**src/rtl/conv_pkg.sv**
```systemverilog
// -----------------------------------------------------------------------------
// conv_pkg
// Shared types and constants for the convolution operand dispatcher.
//   chan_state_e    : per-channel prefetch state (IDLE, PRIME, STREAM)
//   DISPATCH_DEPTH  : depth of each channel's prefetch FIFO
// -----------------------------------------------------------------------------
package conv_pkg;

  localparam int DISPATCH_DEPTH = 2;

  typedef enum logic [1:0] {
    IDLE   = 2'd0,
    PRIME  = 2'd1,
    STREAM = 2'd2
  } chan_state_e;

endpackage

```
**src/rtl/conv_dispatch_if.sv**
```systemverilog
// -----------------------------------------------------------------------------
// conv_dispatch_if
// Bundles every non-clock/reset signal of conv_dispatch.
//   control  : start, cfg_ifm_len, cfg_wgt_len
//   consumer : ifm_read/ifm_group, wgt_read/wgt_group, ready, ifm_wrap,
//              wgt_wrap, err_underflow
//   memory   : {ifm,wgt}_mem_en, {ifm,wgt}_mem_addr, {ifm,wgt}_mem_rdata
//   debug    : ifm_state, wgt_state (channel FSM state)
// Consumer handshake: ready is the "valid" of the stream. A cycle with
// *_read high and the channel streaming is a pop; the group is presented
// combinationally in that same cycle and is 0 in every non-pop cycle.
// Memory handshake: *_mem_en is a request with fixed 1-cycle latency; the
// memory must return *_mem_rdata in the cycle after the request, no stalls.
// -----------------------------------------------------------------------------
interface conv_dispatch_if #(
  parameter int IFM_WIDTH = 80,
  parameter int WGT_WIDTH = 24,
  parameter int AWIDTH    = 16
);
  import conv_pkg::*;

  logic                 start;
  logic [AWIDTH-1:0]    cfg_ifm_len;
  logic [AWIDTH-1:0]    cfg_wgt_len;
  logic                 ifm_read;
  logic                 wgt_read;
  logic [IFM_WIDTH-1:0] ifm_group;
  logic [WGT_WIDTH-1:0] wgt_group;
  logic                 ifm_mem_en;
  logic                 wgt_mem_en;
  logic [AWIDTH-1:0]    ifm_mem_addr;
  logic [AWIDTH-1:0]    wgt_mem_addr;
  logic [IFM_WIDTH-1:0] ifm_mem_rdata;
  logic [WGT_WIDTH-1:0] wgt_mem_rdata;
  logic                 ready;
  logic                 ifm_wrap;
  logic                 wgt_wrap;
  logic                 err_underflow;
  chan_state_e          ifm_state;
  chan_state_e          wgt_state;

  modport slave (
    input  start, cfg_ifm_len, cfg_wgt_len, ifm_read, wgt_read,
           ifm_mem_rdata, wgt_mem_rdata,
    output ifm_group, wgt_group, ifm_mem_en, wgt_mem_en,
           ifm_mem_addr, wgt_mem_addr, ready, ifm_wrap, wgt_wrap,
           err_underflow, ifm_state, wgt_state
  );

  modport master (
    output start, cfg_ifm_len, cfg_wgt_len, ifm_read, wgt_read,
           ifm_mem_rdata, wgt_mem_rdata,
    input  ifm_group, wgt_group, ifm_mem_en, wgt_mem_en,
           ifm_mem_addr, wgt_mem_addr, ready, ifm_wrap, wgt_wrap,
           err_underflow, ifm_state, wgt_state
  );

endinterface

```
**src/rtl/dispatch_chan.sv**
```systemverilog
// -----------------------------------------------------------------------------
// dispatch_chan
// One operand channel: cyclic address generator, 1-cycle-latency memory
// requester and a 2-entry prefetch FIFO with zero-latency pop.
// Optional feature: define DISPATCH_UNDERFLOW_CHK_EN to compile in sticky
// underflow detection (read while nothing is available); otherwise err_o is
// tied to 0.
// Ports:
//   clk, rstn     : clock, asynchronous active-low reset
//   start_i       : restart pulse, samples cfg_len_i
//   cfg_len_i     : groups per pass (>= 1)
//   read_i        : pop request
//   group_o       : popped group (0 when not popping)
//   mem_en_o      : memory read request
//   mem_addr_o    : memory group address
//   mem_rdata_i   : memory data, valid the cycle after mem_en_o
//   wrap_o        : pulses on the pop of the last group of a pass
//   err_o         : sticky underflow flag
//   state_o       : FSM state (debug)
// -----------------------------------------------------------------------------
module dispatch_chan
  import conv_pkg::*;
#(
  parameter int WIDTH  = 8,
  parameter int AWIDTH = 16
) (
  input  logic              clk,
  input  logic              rstn,
  input  logic              start_i,
  input  logic [AWIDTH-1:0] cfg_len_i,
  input  logic              read_i,
  output logic [WIDTH-1:0]  group_o,
  output logic              mem_en_o,
  output logic [AWIDTH-1:0] mem_addr_o,
  input  logic [WIDTH-1:0]  mem_rdata_i,
  output logic              wrap_o,
  output logic              err_o,
  output chan_state_e       state_o
);

  localparam logic [AWIDTH-1:0] ONE = {{(AWIDTH-1){1'b0}}, 1'b1};
  localparam logic [1:0]        FULL = 2'(DISPATCH_DEPTH);

  chan_state_e       state_q, state_d;
  logic [AWIDTH-1:0] len_q;
  logic [AWIDTH-1:0] addr_q, addr_d;
  logic              inflight_q;
  logic              infl_last_q;
  logic [1:0]        cnt_q, cnt_d;
  logic              rd_ptr_q, wr_ptr_q;
  logic [WIDTH-1:0]  data_q [DISPATCH_DEPTH];
  logic              last_q [DISPATCH_DEPTH];

  logic              avail;
  logic              pop;
  logic              push;
  logic              issue;
  logic              issue_last;
  logic [2:0]        occ;

  // Data is only handed out once the channel is primed; a start cycle
  // never pops because the FIFO is being flushed.
  assign avail      = (state_q == STREAM) && (cnt_q != 2'd0);
  assign pop        = read_i && avail && !start_i;
  // rdata is captured whenever a request was made last cycle; a start in
  // that cycle throws the returning data away.
  assign push       = inflight_q && !start_i;
  assign issue_last = (addr_q == (len_q - ONE));
  assign occ        = {1'b0, cnt_q} + {2'b00, inflight_q};
  // Issue when stored + outstanding, less this cycle's pop, stays below 2.
  assign issue      = (state_q != IDLE) && !start_i &&
                      (occ < (3'd2 + {2'b00, pop}));

  assign mem_en_o   = issue;
  assign mem_addr_o = addr_q;
  assign group_o    = pop ? data_q[rd_ptr_q] : '0;
  assign wrap_o     = pop && last_q[rd_ptr_q];
  assign state_o    = state_q;

  always_comb begin
    addr_d = addr_q;
    if (start_i) begin
      addr_d = '0;
    end else if (issue) begin
      addr_d = issue_last ? '0 : (addr_q + ONE);
    end
  end

  always_comb begin
    cnt_d = cnt_q;
    if (start_i) begin
      cnt_d = 2'd0;
    end else if (push && !pop) begin
      cnt_d = cnt_q + 2'd1;
    end else if (pop && !push) begin
      cnt_d = cnt_q - 2'd1;
    end
  end

  always_comb begin
    state_d = state_q;
    if (start_i) begin
      state_d = PRIME;
    end else begin
      case (state_q)
        IDLE:    state_d = IDLE;
        PRIME:   if (cnt_d == FULL) state_d = STREAM;
        STREAM:  state_d = STREAM;
        default: state_d = IDLE;
      endcase
    end
  end

  always_ff @(posedge clk or negedge rstn) begin
    if (!rstn) begin
      state_q     <= IDLE;
      len_q       <= ONE;
      addr_q      <= '0;
      inflight_q  <= 1'b0;
      infl_last_q <= 1'b0;
      cnt_q       <= 2'd0;
      rd_ptr_q    <= 1'b0;
      wr_ptr_q    <= 1'b0;
      last_q[0]   <= 1'b0;
      last_q[1]   <= 1'b0;
    end else begin
      state_q     <= state_d;
      addr_q      <= addr_d;
      cnt_q       <= cnt_d;
      inflight_q  <= issue;
      infl_last_q <= issue_last;
      if (start_i) begin
        len_q    <= cfg_len_i;
        rd_ptr_q <= 1'b0;
        wr_ptr_q <= 1'b0;
      end else begin
        if (pop)  rd_ptr_q <= ~rd_ptr_q;
        if (push) begin
          wr_ptr_q         <= ~wr_ptr_q;
          last_q[wr_ptr_q] <= infl_last_q;
        end
      end
    end
  end

  // Payload storage needs no reset: an entry is only read after a push.
  always_ff @(posedge clk) begin
    if (push) data_q[wr_ptr_q] <= mem_rdata_i;
  end

`ifdef DISPATCH_UNDERFLOW_CHK_EN
  logic underflow;
  logic err_q;

  assign underflow = read_i && !avail && !start_i;
  assign err_o     = err_q;

  always_ff @(posedge clk or negedge rstn) begin
    if (!rstn) begin
      err_q <= 1'b0;
    end else if (start_i) begin
      err_q <= 1'b0;
    end else if (underflow) begin
      err_q <= 1'b1;
    end
  end

  always @(posedge clk) begin
    if (rstn) begin
      assert (!underflow) else $error("dispatch_chan: read with no group available");
    end
  end
`else
  assign err_o = 1'b0;
`endif

endmodule

```
**src/rtl/conv_dispatch.sv**
```systemverilog
// -----------------------------------------------------------------------------
// conv_dispatch
// Feeds a convolution engine with input-feature-map and weight groups from
// two independent prefetching channels (dispatch_chan x2).
// Optional feature: DISPATCH_UNDERFLOW_CHK_EN enables sticky underflow
// detection inside each channel; err_underflow is 0 when it is undefined.
// Ports:
//   clk, rstn : clock, asynchronous active-low reset
//   bus       : conv_dispatch_if.slave -- control, consumer pops, both
//               memory ports, ready/wrap/error status, debug channel states
// -----------------------------------------------------------------------------
module conv_dispatch
  import conv_pkg::*;
#(
  parameter int IFM_WIDTH = 80,
  parameter int WGT_WIDTH = 24,
  parameter int AWIDTH    = 16
) (
  input logic               clk,
  input logic               rstn,
  conv_dispatch_if.slave    bus
);

  logic ifm_err;
  logic wgt_err;

  dispatch_chan #(.WIDTH(IFM_WIDTH), .AWIDTH(AWIDTH)) u_ifm_chan (
    .clk         (clk),
    .rstn        (rstn),
    .start_i     (bus.start),
    .cfg_len_i   (bus.cfg_ifm_len),
    .read_i      (bus.ifm_read),
    .group_o     (bus.ifm_group),
    .mem_en_o    (bus.ifm_mem_en),
    .mem_addr_o  (bus.ifm_mem_addr),
    .mem_rdata_i (bus.ifm_mem_rdata),
    .wrap_o      (bus.ifm_wrap),
    .err_o       (ifm_err),
    .state_o     (bus.ifm_state)
  );

  dispatch_chan #(.WIDTH(WGT_WIDTH), .AWIDTH(AWIDTH)) u_wgt_chan (
    .clk         (clk),
    .rstn        (rstn),
    .start_i     (bus.start),
    .cfg_len_i   (bus.cfg_wgt_len),
    .read_i      (bus.wgt_read),
    .group_o     (bus.wgt_group),
    .mem_en_o    (bus.wgt_mem_en),
    .mem_addr_o  (bus.wgt_mem_addr),
    .mem_rdata_i (bus.wgt_mem_rdata),
    .wrap_o      (bus.wgt_wrap),
    .err_o       (wgt_err),
    .state_o     (bus.wgt_state)
  );

  // Channels never leave STREAM except through start or reset, so the AND
  // of the two states holds ready high until then.
  assign bus.ready         = (bus.ifm_state == STREAM) && (bus.wgt_state == STREAM);
  assign bus.err_underflow = ifm_err | wgt_err;

endmodule

```
**src/flat_wrapper.sv**
```systemverilog
// flat-port wrapper written by rule: the top's interface ports become plain ports
module conv_dispatch_flat import conv_pkg::*;
#(
  parameter int IFM_WIDTH = 80,
  parameter int WGT_WIDTH = 24,
  parameter int AWIDTH    = 16
)
  (clk, rstn, bus_start, bus_cfg_ifm_len, bus_cfg_wgt_len, bus_ifm_read, bus_wgt_read, bus_ifm_mem_rdata, bus_wgt_mem_rdata, bus_ifm_group, bus_wgt_group, bus_ifm_mem_en, bus_wgt_mem_en, bus_ifm_mem_addr, bus_wgt_mem_addr, bus_ready, bus_ifm_wrap, bus_wgt_wrap, bus_err_underflow, bus_ifm_state, bus_wgt_state);
  conv_dispatch_if #(.IFM_WIDTH(IFM_WIDTH), .WGT_WIDTH(WGT_WIDTH), .AWIDTH(AWIDTH)) bus_i ();
  input logic clk;
  input logic rstn;
  input wire logic [$bits(bus_i.start)-1:0] bus_start;
  input wire logic [$bits(bus_i.cfg_ifm_len)-1:0] bus_cfg_ifm_len;
  input wire logic [$bits(bus_i.cfg_wgt_len)-1:0] bus_cfg_wgt_len;
  input wire logic [$bits(bus_i.ifm_read)-1:0] bus_ifm_read;
  input wire logic [$bits(bus_i.wgt_read)-1:0] bus_wgt_read;
  input wire logic [$bits(bus_i.ifm_mem_rdata)-1:0] bus_ifm_mem_rdata;
  input wire logic [$bits(bus_i.wgt_mem_rdata)-1:0] bus_wgt_mem_rdata;
  output wire logic [$bits(bus_i.ifm_group)-1:0] bus_ifm_group;
  output wire logic [$bits(bus_i.wgt_group)-1:0] bus_wgt_group;
  output wire logic [$bits(bus_i.ifm_mem_en)-1:0] bus_ifm_mem_en;
  output wire logic [$bits(bus_i.wgt_mem_en)-1:0] bus_wgt_mem_en;
  output wire logic [$bits(bus_i.ifm_mem_addr)-1:0] bus_ifm_mem_addr;
  output wire logic [$bits(bus_i.wgt_mem_addr)-1:0] bus_wgt_mem_addr;
  output wire logic [$bits(bus_i.ready)-1:0] bus_ready;
  output wire logic [$bits(bus_i.ifm_wrap)-1:0] bus_ifm_wrap;
  output wire logic [$bits(bus_i.wgt_wrap)-1:0] bus_wgt_wrap;
  output wire logic [$bits(bus_i.err_underflow)-1:0] bus_err_underflow;
  output wire logic [$bits(bus_i.ifm_state)-1:0] bus_ifm_state;
  output wire logic [$bits(bus_i.wgt_state)-1:0] bus_wgt_state;
  assign bus_i.start = bus_start;
  assign bus_i.cfg_ifm_len = bus_cfg_ifm_len;
  assign bus_i.cfg_wgt_len = bus_cfg_wgt_len;
  assign bus_i.ifm_read = bus_ifm_read;
  assign bus_i.wgt_read = bus_wgt_read;
  assign bus_i.ifm_mem_rdata = bus_ifm_mem_rdata;
  assign bus_i.wgt_mem_rdata = bus_wgt_mem_rdata;
  assign bus_ifm_group = bus_i.ifm_group;
  assign bus_wgt_group = bus_i.wgt_group;
  assign bus_ifm_mem_en = bus_i.ifm_mem_en;
  assign bus_wgt_mem_en = bus_i.wgt_mem_en;
  assign bus_ifm_mem_addr = bus_i.ifm_mem_addr;
  assign bus_wgt_mem_addr = bus_i.wgt_mem_addr;
  assign bus_ready = bus_i.ready;
  assign bus_ifm_wrap = bus_i.ifm_wrap;
  assign bus_wgt_wrap = bus_i.wgt_wrap;
  assign bus_err_underflow = bus_i.err_underflow;
  assign bus_ifm_state = bus_i.ifm_state;
  assign bus_wgt_state = bus_i.wgt_state;
  conv_dispatch #(.IFM_WIDTH(IFM_WIDTH), .WGT_WIDTH(WGT_WIDTH), .AWIDTH(AWIDTH)) u_core (.clk(clk), .rstn(rstn), .bus(bus_i));
endmodule
```
**config.mk**
```make
export PLATFORM = asap7
export DESIGN_NAME = conv_dispatch_flat
export DESIGN_NICKNAME = d
export VERILOG_FILES = /design/src/rtl/conv_pkg.sv /design/src/rtl/conv_dispatch_if.sv /design/src/rtl/dispatch_chan.sv /design/src/rtl/conv_dispatch.sv /design/src/flat_wrapper.sv
export SDC_FILE = /design/constraint.sdc
export NUM_CORES = 1
export LEC_CHECK = 0
export BUFFER_PORTS_ARGS = -buffer_cell BUFx2_ASAP7_75t_R
export CAP_MARGIN = 20
export CORE_MARGIN = 2.5
export CORE_UTILIZATION = 50
export CORNER = WC
export DETAILED_ROUTE_END_ITERATION = 12
export PLACE_DENSITY = 0.72
export SLEW_MARGIN = 20
export SYNTH_ARGS = -nofsm -noshare
export SYNTH_HDL_FRONTEND = slang
export SYNTH_SLANG_ARGS = --single-unit
```
**constraint.sdc**
```tcl
# times in ps, capacitances in fF
create_clock -name clk -period 1640 [get_ports clk]
set_input_delay 328 -clock clk [delete_from_list [all_inputs] [get_ports clk]]
set_output_delay 328 -clock clk [all_outputs]
set_load 2 [all_outputs]
```
; ---- Word level (Yosys, flattened, before mapping)
; Memory sizes are Yosys's and may differ from the RTL's.
; Cells that the tools add are included.
[op_classes]
n_eq_ne = 10
n_reduce_logical = 38
addsub = 12
muxes = 44
bitwise_logic = 9
n_lt_le_gt_ge = 8
[op_table]
columns = operator, count
row1 = 16-bit two-way mux, 6
row2 = 80-bit two-way mux, 1
row3 = 16-bit by 1-bit adder with 16-bit output (second input constant), 2
row4 = 16-bit equality test, 2
row5 = 16-bit by 1-bit subtractor with 16-bit output (second input constant), 2
row6 = 24-bit two-way mux, 1
row7 = 1-bit logical AND, 21
row8 = 1-bit two-way mux, 20
row9 = 2-bit two-way mux, 10
row10 = 2-bit nonzero test, 10
row11 = 2-bit equality test (second input constant), 4
row12 = 2-bit greater-or-equal comparator (second input constant), 4
row13 = 1-bit NOT with 2-bit output, 4
row14 = 2-bit one-hot mux with 2 select lines, 2
row15 = 2-bit by 1-bit adder with 3-bit output, 2
row16 = 2-bit by 1-bit adder with 3-bit output (first input constant), 2
row17 = 3-bit < comparator, 2
row18 = 3-bit != test (second input constant), 2
row19 = 1-bit zero test, 5
row20 = 1-bit NOT, 5
row21 = 2-bit by 1-bit adder with 2-bit output (second input constant), 2
row22 = 2-bit bitwise mux, 2
row23 = 2-bit by 1-bit equality test with 1-bit output (second input constant), 2
row24 = 2-bit by 1-bit < comparator with 1-bit output (second input constant), 2
row25 = 3 further kinds, 6
[totals]
inputBits = 141
wordCells = 143
mem_bits_rw = 208
memories = 2
output_inout_bits = 146
ff_bits = 84
[memory_table]
columns = memory, depth, width, read_ports, rd_clocked_by_memory_dff, wr, line
row1 = u_core.u_ifm_chan.data_q, 2, 80, 1, 0, 1, dispatch_chan.sv:51  ; logic [WIDTH-1:0] data_q [DISPATCH_DEPTH];
row2 = u_core.u_wgt_chan.data_q, 2, 24, 1, 0, 1, dispatch_chan.sv:51

; ---- Depth between registers and ports, before layout
; Gate-level depths: netlist of the first run.
[logic_depth]
word_depth = 12
mapped_depth = 11
mapped_depth_nobuf = 7

; ---- Cells and area by module
; A second synthesis of the first run with hierarchy kept.
[unflattened]
cells_unflattened = 1720
area_unflattened_um2 = 218.204
[by_module_without_submodules]
columns = module, area_each_um2, n_inst, seq_area_each_um2, cells_per_inst
row1 = dispatch_chan at u_core.u_ifm_chan, 146.281, 1, 62.577, 1159
row2 = dispatch_chan at u_core.u_wgt_chan, 71.617, 1, 29.918, 557
row3 = conv_dispatch, 0.306, 1, 0.000, 4

; ---- Worst setup path before layout of the first run
; Ideal clock, no wire load.
[synth_path]
kind = input port to output port
start = input bus_start
end = output bus_wgt_mem_en
required_time_ps = 1312.0
slack_ps = 640.2
t_arrival_ps = 671.8
cell_stages = 8
n_path_buf = 3
path_cell_list = BUFx2 -> INVx1 -> AND5x1 -> OR2x2 -> AOI22x1 -> NOR2x1 -> BUFx2 -> BUFx2
[synth_via]
elab_chain_len = 5
word_cells_on_any_way = 6
cone_classes = add/sub (1) / order compare (1) / reduce/logical (4)
[synth_lines]
columns = item, line
row1 = "start, declared", flat_wrapper.sv:12  ; input wire logic [$bits(bus_i.start)-1:0] bus_start;
row2 = 1-bit zero test (*), "dispatch_chan.sv:64, dispatch_chan.sv:71"
row3 = 1-bit logical AND, dispatch_chan.sv:64  ; assign pop = read_i && avail && !start_i;
row4 = 2-bit by 1-bit adder with 3-bit output, dispatch_chan.sv:72  ; (occ < (3'd2 + {2'b00, pop}));
row5 = 3-bit < comparator, dispatch_chan.sv:72
row6 = 1-bit logical AND (*), dispatch_chan.sv:71  ; assign issue = (state_q != IDLE) && !start_i &&
row7 = "end, declared", flat_wrapper.sv:22  ; output wire logic [$bits(bus_i.wgt_mem_en)-1:0] bus_wgt_mem_en;
; Every way passes the cells marked *; elsewhere a longest branch is shown, timed or not.

; ---- Worst setup path after layout of the first run
[layout_path]
start = input bus_start
end = output bus_ifm_group[48]
[layout_via]
elab_chain_len = 3
[layout_lines]
columns = item, line
row1 = 1-bit zero test, dispatch_chan.sv:64
row2 = 1-bit logical AND, dispatch_chan.sv:64
row3 = 80-bit two-way mux, dispatch_chan.sv:76  ; assign group_o = pop ? data_q[rd_ptr_q] : '0;
row4 = "end, declared", flat_wrapper.sv:19  ; output wire logic [$bits(bus_i.ifm_group)-1:0] bus_ifm_group;
; No other way between the ends.

==> results of run 1 <==
synth_stat cells, types with 10 or more instances:
library cell / n / area [sq um]
NAND2x1: 131 / 11.5
AND2x2: 26 / 2.27
DFFASRHQNx1: 84 / 31.8
NOR2x1: 247 / 21.6
OR4x1: 10 / 1.02
INVx1: 169 / 7.39
DFFHQNx1: 208 / 60.7
AND3x1: 22 / 1.92
OA211x2: 110 / 12.8
AO21x1: 274 / 24.0
XNOR2x2: 33 / 5.29
XOR2x2: 25 / 4.01
OA21x2: 14 / 1.43
AND4x1: 24 / 2.45
OR3x1: 27 / 2.36
BUFx2: 216 / 15.7
OR2x2: 15 / 1.31
AND5x1: 12 / 1.40
AOI21x1: 11 / 1.28
layer usage:
layer	up-vias	global-route usage	part of all wire
M1	5922	-	-
M2	7817	0.184	0.37
M3	865	0.148	0.42
M4	231	0.0433	0.13
M5	0	0.0377	0.076
M6	0	0	0
M7	-	0	0
worst register-to-register path: stages (launching register included):
cell and delay, ps:
DFFASRHQNx1 132, AND5x2 96, AND5x1 74, XNOR2x2 57, OR4x1 56, OR4x1 58
BUFx2 69, OA211x2 87, AO21x1 36
placed cells by master (no fill, tap or decap), drive strengths merged, types with 6 or more instances in the layout:
cell type | synthesis | final
OR2 | 15 | 15
XNOR2 | 34 | 34
XOR2 | 26 | 26
OA21 | 14 | 14
AOI21 | 11 | 11
OAI21 | 8 | 8
AND4 | 24 | 24
AO31 | 8 | 8
OR4 | 10 | 10
AND2 | 27 | 27
BUF | 224 | 370
NAND2 | 131 | 131
DFFASRHQN | 84 | 84
AO32 | 6 | 6
DFFHQN | 208 | 208
OR5 | 8 | 8
AND3 | 22 | 22
NOR2 | 248 | 248
OR3 | 27 | 27
TIEHI | 1 | 84
OA211 | 110 | 110
AO21 | 274 | 274
INV | 169 | 174
AND5 | 15 | 15
power groups by stage:
stage	clock network (mW)	registers [mW]	logic [mW]
2_1_floorplan	0	0.332	0.200
3_3_place_gp	0	0.339	0.222
3_5_place_dp	0	0.340	0.223
4_1_cts	0.145	0.335	0.225
5_1_grt	0.152	0.339	0.239
6_report	0.143	0.335	0.225
path summary, 6_finish.rpt:
check	start	end	slack [ps]	cells past startpoint
setup / recovery	bus_start	bus_ifm_group[48]	401	7
min in group asynchronous	rstn	u_core.u_ifm_chan.mem_addr_o[11]$_DFFE_PN0P_	220	1
hold / removal	u_core.u_ifm_chan.last_q[1]$_DFFE_PN0P_	u_core.u_ifm_chan.last_q[1]$_DFFE_PN0P_	86	1
hold reg to reg	u_core.u_ifm_chan.last_q[1]$_DFFE_PN0P_	u_core.u_ifm_chan.last_q[1]$_DFFE_PN0P_	86	1
setup reg to reg	u_core.u_wgt_chan.len_q[0]$_DFFE_PN1P_	u_core.u_wgt_chan.mem_addr_o[12]$_DFFE_PN0P_	965	8
max in group asynchronous	rstn	u_core.u_ifm_chan.len_q[0]$_DFFE_PN1P_	1150	4
sequential cells by signal, indices dropped and copies added (netlist names):
signal,flops
u_core.u_ifm_chan.data_q,160
u_core.u_wgt_chan.data_q,48
u_core.u_ifm_chan.len_q,16
u_core.u_ifm_chan.mem_addr_o,16
u_core.u_wgt_chan.len_q,16
u_core.u_wgt_chan.mem_addr_o,16
u_core.u_ifm_chan.cnt_q,2
u_core.u_ifm_chan.last_q,2
u_core.u_ifm_chan.state_o,2
u_core.u_wgt_chan.cnt_q,2
u_core.u_wgt_chan.last_q,2
u_core.u_wgt_chan.state_o,2
u_core.u_ifm_chan.infl_last_q,1
u_core.u_ifm_chan.inflight_q,1
u_core.u_ifm_chan.rd_ptr_q,1
u_core.u_ifm_chan.wr_ptr_q,1
u_core.u_wgt_chan.infl_last_q,1
u_core.u_wgt_chan.inflight_q,1
u_core.u_wgt_chan.rd_ptr_q,1
u_core.u_wgt_chan.wr_ptr_q,1
stage by stage:
step                      hold slack (ps)  utilization  instance area [sq um]
final                                86.2        0.564                    246
after global routing                 91.2        0.564                    246
after CTS                            87.6        0.561                    244
after detailed placement             87.7        0.538                    235
after global placement               87.9        0.538                    235
after floorplan                      84.2            -                    225
kinds of logic after synthesis:
family / Yosys count / synth area share
buf+inv: 393 / 0.110
xor+xnor: 60 / 0.0437
compound gates: 446 / 0.205
simple gates: 534 / 0.222
flops: 292 / 0.419
other cells: 2 / 0.000396
final cells by class:
type,count,area [sq um]
clock buffers,62,9.36
clock inverters,5,0.365
fillers,2282,190
inverters,169,7.39
multi-input cells,1040,104
flip-flops and latches,292,92.5
well taps,154,4.49
tie cells,85,3.72
repair buffers,308,23.8
==> out/metrics.yaml, run 1 <==
power_frac_comb: 0.320
syn_inst: 1727
period_minus_slack_ps: 1239
fp.dieW_um: 26.0
grt_pass1_vias: 13400
ys.flop_type: "DFFHQNx1"
dpl.cell_count: 2042
worstSetupStartpointType: "input port"
clk_latency_ps: 145
yosysSeqAreaShare: 0.419
required_ps: 1312
nets: 2075
syn2layout_area_growth_pct: 11.2
p_total_mw: 0.703
n_antenna_cell: 0
cp_cell_sequence: "BUFx3 -> INVx1 -> BUFx2 -> AND2x2 -> BUFx2 -> OA211x2 -> BUFx2"
finalMaxSlewViolations: 0
dpl_worst_slack_ps: 417
p_clk_frac: 0.204
p_sw_mw: 0.215
gp_congestion: 0.568
viasPerCell: 7.01
power.density_nw_per_um2: 2860
cpMostUsedCell: "BUFx2"
cts_tree: "done"
path_class: "in2out"
final.setup.tns_ps: 0
switching_share: 0.306
dr_total_vias: 14800
peakVddDrop_mv: 1.47
core_area_sq_um: 436
async_flop_share: 0.288
slowest_stage: "BUFx2"
wl_um: 4870
wl_per_cell_um: 2.30
cts_inserted_buffers: 38
outcome: "complete, no violations"
cts-hold-fix-buffers: 0
drt-initial-drc-count: 397
dp_hpwl_um: 3650
p_leak_nw: 2840
fmax_mhz: 807
cts_resized: 0
drive_above_1_share: 0.314
grt_remaining_overflow: 0
grt.total_usage: 0.0832
max-cap-violations: 0
wl_m4_um: 626
ys_ff_latch: 292
rsz0062_at_grt: "false"
yosys_warnings: 1
postCtsSetupBuffers: 0
synth.cell_area_sq_um: 221
end_kind: "primary output"
hold_path_class: "reg2reg"
pin_count: 287
syn_area_per_cell_sq_um: 0.128
hold_viol: 0
crit_family: "buffers and inverters"
drc: 0
clkSinkCount: 292
wl_m2_um: 1810
postRouteAntennaNets: 0
clkTransAtPathRegs_ps: 23
port_buffers: 285
htree_levels: 2
rows: 77
fin_ws_ps: 401
sequentialPowerShare: 0.476
worstPathMaxFanout: 45
finClkSkew_ps: 11.0
cpPeakStageDelay_ps: 105
die-area_sq_um: 677
slew-limit-headroom: 0.226
drtPass1Iterations: 4
ctsLongestPathBuffers: 3
internal_power_mw: 0.485
grt_pass1_wl_um: 7330
cp.arrival_ps: 911
tightest_slew_ps: 248
die_h_um: 26.0
ys_types: 42
fin_cells: 2115
grt_max_degree: 99
finalSetupViolCount: 0
cts_root_buf: "BUFx4"
wl_m3_um: 2060
period_share: 0.756
critical_path_buf_inv_count: 5
start_util: 0.507
Note: power is estimated with default switching activity, not from simulation.
==> run 2, diff against run 1 <==
- clock period: 1640 -> 1200 ps (I/O delays scaled with it)
==> run 2 against run 1 <==
Compared with the run above: cell area grew 0.61%; first-iteration DRC count shrank 6.3%; sequential cell count is the same; sequential share of layout area fell by 0.23 points; combinational power up 36%; clock skew increased by 0.36 ps.
==> out/metrics.yaml, run 2 (same netlist as run 1, synthesis figures left out) <==
outcome: "complete, no violations"
p_total_mw: 0.963
finClkSkew_ps: 11.4
largest_reg_flops: 160
multi_input_area_sq_um: 104
fmax_mhz: 1060
fillers: 2282
rsz0062_at_grt: "false"
power.density_nw_per_um2: 3900
cts_resized: 0
dr_total_vias: 15000
fp.dieW_um: 26.0
grt_pass1_wl_um: 7360
peakVddDrop_mv: 1.78
grt_remaining_overflow: 0
cp.arrival_ps: 706
hold_path_class: "reg2reg"
port_buffers: 285
die_h_um: 26.0
postRouteAntennaNets: 0
reg_top3: "u_core.u_ifm_chan.data_q x160, u_core.u_wgt_chan.data_q x48"
tightest_slew_ps: 270
pin_count: 287
period_share: 0.788
p_leak_nw: 2910
path_class: "reg2out"
syn2layout_area_growth_pct: 11.9
slew-limit-headroom: 0.155
fin_ws_ps: 254
period_minus_slack_ps: 946
nets: 2083
cts-hold-fix-buffers: 0
final_cell_mix: "310 x BUFx2, 274 x AO21x1, 247 x NOR2x1, 208 x DFFHQNx1, 169 x INVx1"
clk_latency_ps: 146
drive_above_1_share: 0.318
n_antenna_cell: 0
core_area_sq_um: 436
cts_inserted_buffers: 38
end_kind: "primary output"
rows: 77
clkTransAtPathRegs_ps: 23
die-area_sq_um: 677
ctsLongestPathBuffers: 3
start_util: 0.507
grt_pass1_vias: 13700
postCtsSetupBuffers: 0
dpl_worst_slack_ps: 267
viasPerCell: 7.04
grt.total_usage: 0.0829
gp_congestion: 0.545
clkSinkCount: 292
cts_root_buf: "BUFx4"
drt-initial-drc-count: 372
required_ps: 960
final.setup.tns_ps: 0
drtPass1Iterations: 4
htree_levels: 2
finalSetupViolCount: 0
drc: 0
regMostFlops: "u_core.u_ifm_chan.data_q"
worstSetupStartpointType: "flop"
wl_um: 4810
max-cap-violations: 0
worstPathMaxFanout: 25
cts_tree: "done"
hold_viol: 0
grt_max_degree: 87
finalMaxSlewViolations: 0
dp_hpwl_um: 3520
final_common_cell: "BUFx2"
seqCellArea_sq_um: 92.5
wl_per_cell_um: 2.26
==> run 2: worst max-delay path, cell delays in order, from the launching register on <==
cell and delay (ps):
DFFASRHQNx1 123, NAND2x1 36, AND4x1 80, AND2x2 83, BUFx10 62, BUFx2 71, OA211x2 58, BUFx2 35
==> run 2: worst paths after layout <==
kind                       cells after the start                                     from  slack (ps)                                          end
setup / recovery                               7     u_core.u_ifm_chan.cnt_q[0]$_DFF_PN0_         254                            bus_ifm_group[40]
hold / removal                                 1  u_core.u_ifm_chan.last_q[1]$_DFFE_PN0P_          87      u_core.u_ifm_chan.last_q[1]$_DFFE_PN0P_
setup reg to reg                               9   u_core.u_wgt_chan.len_q[0]$_DFFE_PN1P_         496  u_core.u_wgt_chan.mem_addr_o[5]$_DFFE_PN0P_
hold reg to reg                                1  u_core.u_ifm_chan.last_q[1]$_DFFE_PN0P_          87      u_core.u_ifm_chan.last_q[1]$_DFFE_PN0P_
max in group asynchronous                      2                                     rstn         862       u_core.u_wgt_chan.wr_ptr_q$_DFFE_PN0P_
min in group asynchronous                      1                                     rstn         139  u_core.u_ifm_chan.mem_addr_o[3]$_DFFE_PN0P_
==> run 2: final cells by class <==
cell class / instances / area share
well taps: 154 / 0.0182
flip-flops and latches: 292 / 0.374
inverters: 169 / 0.0299
repair buffers: 316 / 0.101
tie cells: 85 / 0.0150
clock buffers: 66 / 0.0395
multi-input cells: 1040 / 0.421
clock inverters: 4 / 0.00118
==> run 2: through the flow <==
step | std cells | util | hold slack, ps | area [sq um]
after global routing | 2126 | 0.567 | 89.6 | 247
after detailed placement | 2046 | 0.540 | 87.8 | 235
after floorplan | 1810 | - | 84.2 | 225
final | 2126 | 0.567 | 87.2 | 247
after CTS | 2116 | 0.563 | 87.8 | 245
after global placement | 2044 | 0.539 | 87.0 | 235
==> run 2: report_power, final <==
part	total (mW)	switching [mW]	internal, mW
combinational	0.305	0.132	0.171
clock	0.202	0.0828	0.119
sequential	0.456	0.0755	0.380
==> run 2: layer usage <==
layer  GRT usage  part of all wire  routed length (um)
M3         0.150              0.43                2080
M7             0                 0                   0
M6             0           0.00083                   4
M4        0.0486              0.14                 656
M2         0.175              0.36                1730
M5        0.0373             0.071                 343
==> run 3, diff against run 2 <==
- PLACE_DENSITY: 0.72 -> 0.75
- clock period: 1200 -> 855 ps (I/O delays scaled with it)
==> run 3 against run 2 <==
Compared with the run above: clock power increased by 42%; global-route usage increased by 0.20 points; die area unchanged; first-iteration DRC count increased by 3.0%; non-clock buffer count increased by 7; core utilization increased by 0.12 points; clock-buffer cell count increased by 1; cell count increased by 0.33%.
==> out/metrics.yaml, run 3 (same netlist as run 1, synthesis figures left out) <==
slew-limit-headroom: 0.230
cts_root_buf: "BUFx4"
r2r-start: "u_core.u_wgt_chan.len_q[0]$_DFFE_PN1P_"
p_leak_nw: 2890
finClkSkew_ps: 11.9
grt_pass1_vias: 13700
sequentialPowerShare: 0.471
clkSinkCount: 292
final_common_cell: "BUFx2"
cts_inserted_buffers: 38
fin_ws_ps: 57.1
p_sw_mw: 0.414
slowest_stage: "DFFASRHQNx1"
fp.dieW_um: 26.0
ctsLongestPathBuffers: 3
n_antenna_cell: 0
r2r_cells: 8
cp_cell_sequence: "NAND2x1 -> AND4x1 -> AND2x4 -> BUFx6f -> OA211x2 -> BUFx2"
clk_latency_ps: 145
r2r_end: "u_core.u_wgt_chan.mem_addr_o[1]$_DFFE_PN0P_"
nets: 2090
port_buffers: 285
hold_viol: 0
worstSetupStartpointType: "flop"
dr_total_vias: 15000
drtPass1Iterations: 4
final_util: 0.569
dpl_worst_slack_ps: 127
wl_um: 4970
cts-hold-fix-buffers: 0
power_frac_comb: 0.318
pin_count: 287
final.setup.tns_ps: 0
required_ps: 684
final_cell_mix: "314 x BUFx2, 274 x AO21x1, 247 x NOR2x1, 208 x DFFHQNx1, 170 x INVx1"
fillers: 2201
path_class: "reg2out"
drt-initial-drc-count: 383
drive_above_1_share: 0.320
regMostFlops: "u_core.u_ifm_chan.data_q"
power.density_nw_per_um2: 5500
grt_pass1_wl_um: 7510
die-area_sq_um: 677
drc: 0
clkTransAtPathRegs_ps: 24
finalSetupViolCount: 0
cp.arrival_ps: 627
rsz0062_at_grt: "false"
grt.total_usage: 0.0850
postRouteAntennaNets: 0
p_clk_frac: 0.210
finalMaxSlewViolations: 0
cpPeakStageDelay_ps: 123
reg_top3: "u_core.u_ifm_chan.data_q x160, u_core.u_wgt_chan.data_q x48"
grt_remaining_overflow: 0
viasPerCell: 7.04
core_area_sq_um: 436
largest_reg_flops: 160
hold_path_class: "in2async"
outcome: "complete, no violations"
wl_per_cell_um: 2.33
dp_hpwl_um: 3740
max-cap-violations: 0
holdWs_ps: 28.5
fmax_mhz: 1250
cp-startpoint: "u_core.u_ifm_chan.cnt_q[0]$_DFF_PN0_"
cts_tree: "done"
peakVddDrop_mv: 2.59
die_h_um: 26.0
htree_levels: 2
tightest_slew_ps: 246
internal_power_mw: 0.946
start_util: 0.507
worstPathMaxFanout: 48
period_share: 0.933
rows: 77
syn2layout_area_growth_pct: 12.1
end_kind: "primary output"
period_minus_slack_ps: 798
gp_congestion: 0.553
grt_max_degree: 93
r2r_slack_ps: 170
switching_share: 0.304
[run 3: area by class of cell]
type	instances	area (sq um)	share of cell area
Inverter	169	7.39	0.0298
Timing Repair Buffer	323	25.2	0.102
Tap cell	154	4.49	0.0181
Clock inverter	3	0.190	0.000765
Sequential cell	292	92.5	0.374
Tie cell	85	3.72	0.0150
Clock buffer	67	10.1	0.0407
Multi-Input combinational cell	1040	104	0.420
[run 3: per-layer routing]
metal	track usage	routed length [um]	vias up
M1	-	-	5954
M4	0.0436	650	218
M7	0	0	-
M3	0.155	2150	874
M6	0	0	0
M5	0.0371	339	2
M2	0.185	1830	7969
[run 3: worst max path at each step]
stage,slack (ps),cells after the start,endpoint
finish,57,6,bus_ifm_group[18]
CTS,3,6,bus_ifm_group[15]
detailed placement,127,6,bus_ifm_group[15]
global route,24,6,bus_ifm_group[15]
global placement,136,6,bus_ifm_group[8]
floorplan,169,8,bus_wgt_mem_en
[run 3: repair_timing]
item	in CTS	in global routing
gates resized for setup	0	1
endpoints found under the setup margin	0	48
setup buffers	0	0
[run 3: stage by stage]
| stage | instances | power (mW) | cell area [sq um] |
|---|---|---|---|
| floorplan | 1810 | 1.02 | 225 |
| finish | 2133 | 1.36 | 248 |
| global placement | 2057 | 1.07 | 236 |
| global route | 2133 | 1.41 | 248 |
| CTS | 2129 | 1.36 | 246 |
| detailed placement | 2059 | 1.08 | 236 |
[run 3: worst max-delay path, delay by kind of cell (launching register included)]
family / cells / cell delay (ps)
simple gates: 3 / 195
flops: 1 / 123
buf+inv: 2 / 99
compound gates: 1 / 54
[run 3: power groups by stage]
stage | registers (mW) | logic [mW] | clock network (mW)
after detailed placement | 0.652 | 0.426 | 0
after global placement | 0.650 | 0.424 | 0
after floorplan | 0.636 | 0.383 | 0
final | 0.643 | 0.434 | 0.287
after CTS | 0.643 | 0.430 | 0.290
after global routing | 0.652 | 0.458 | 0.303
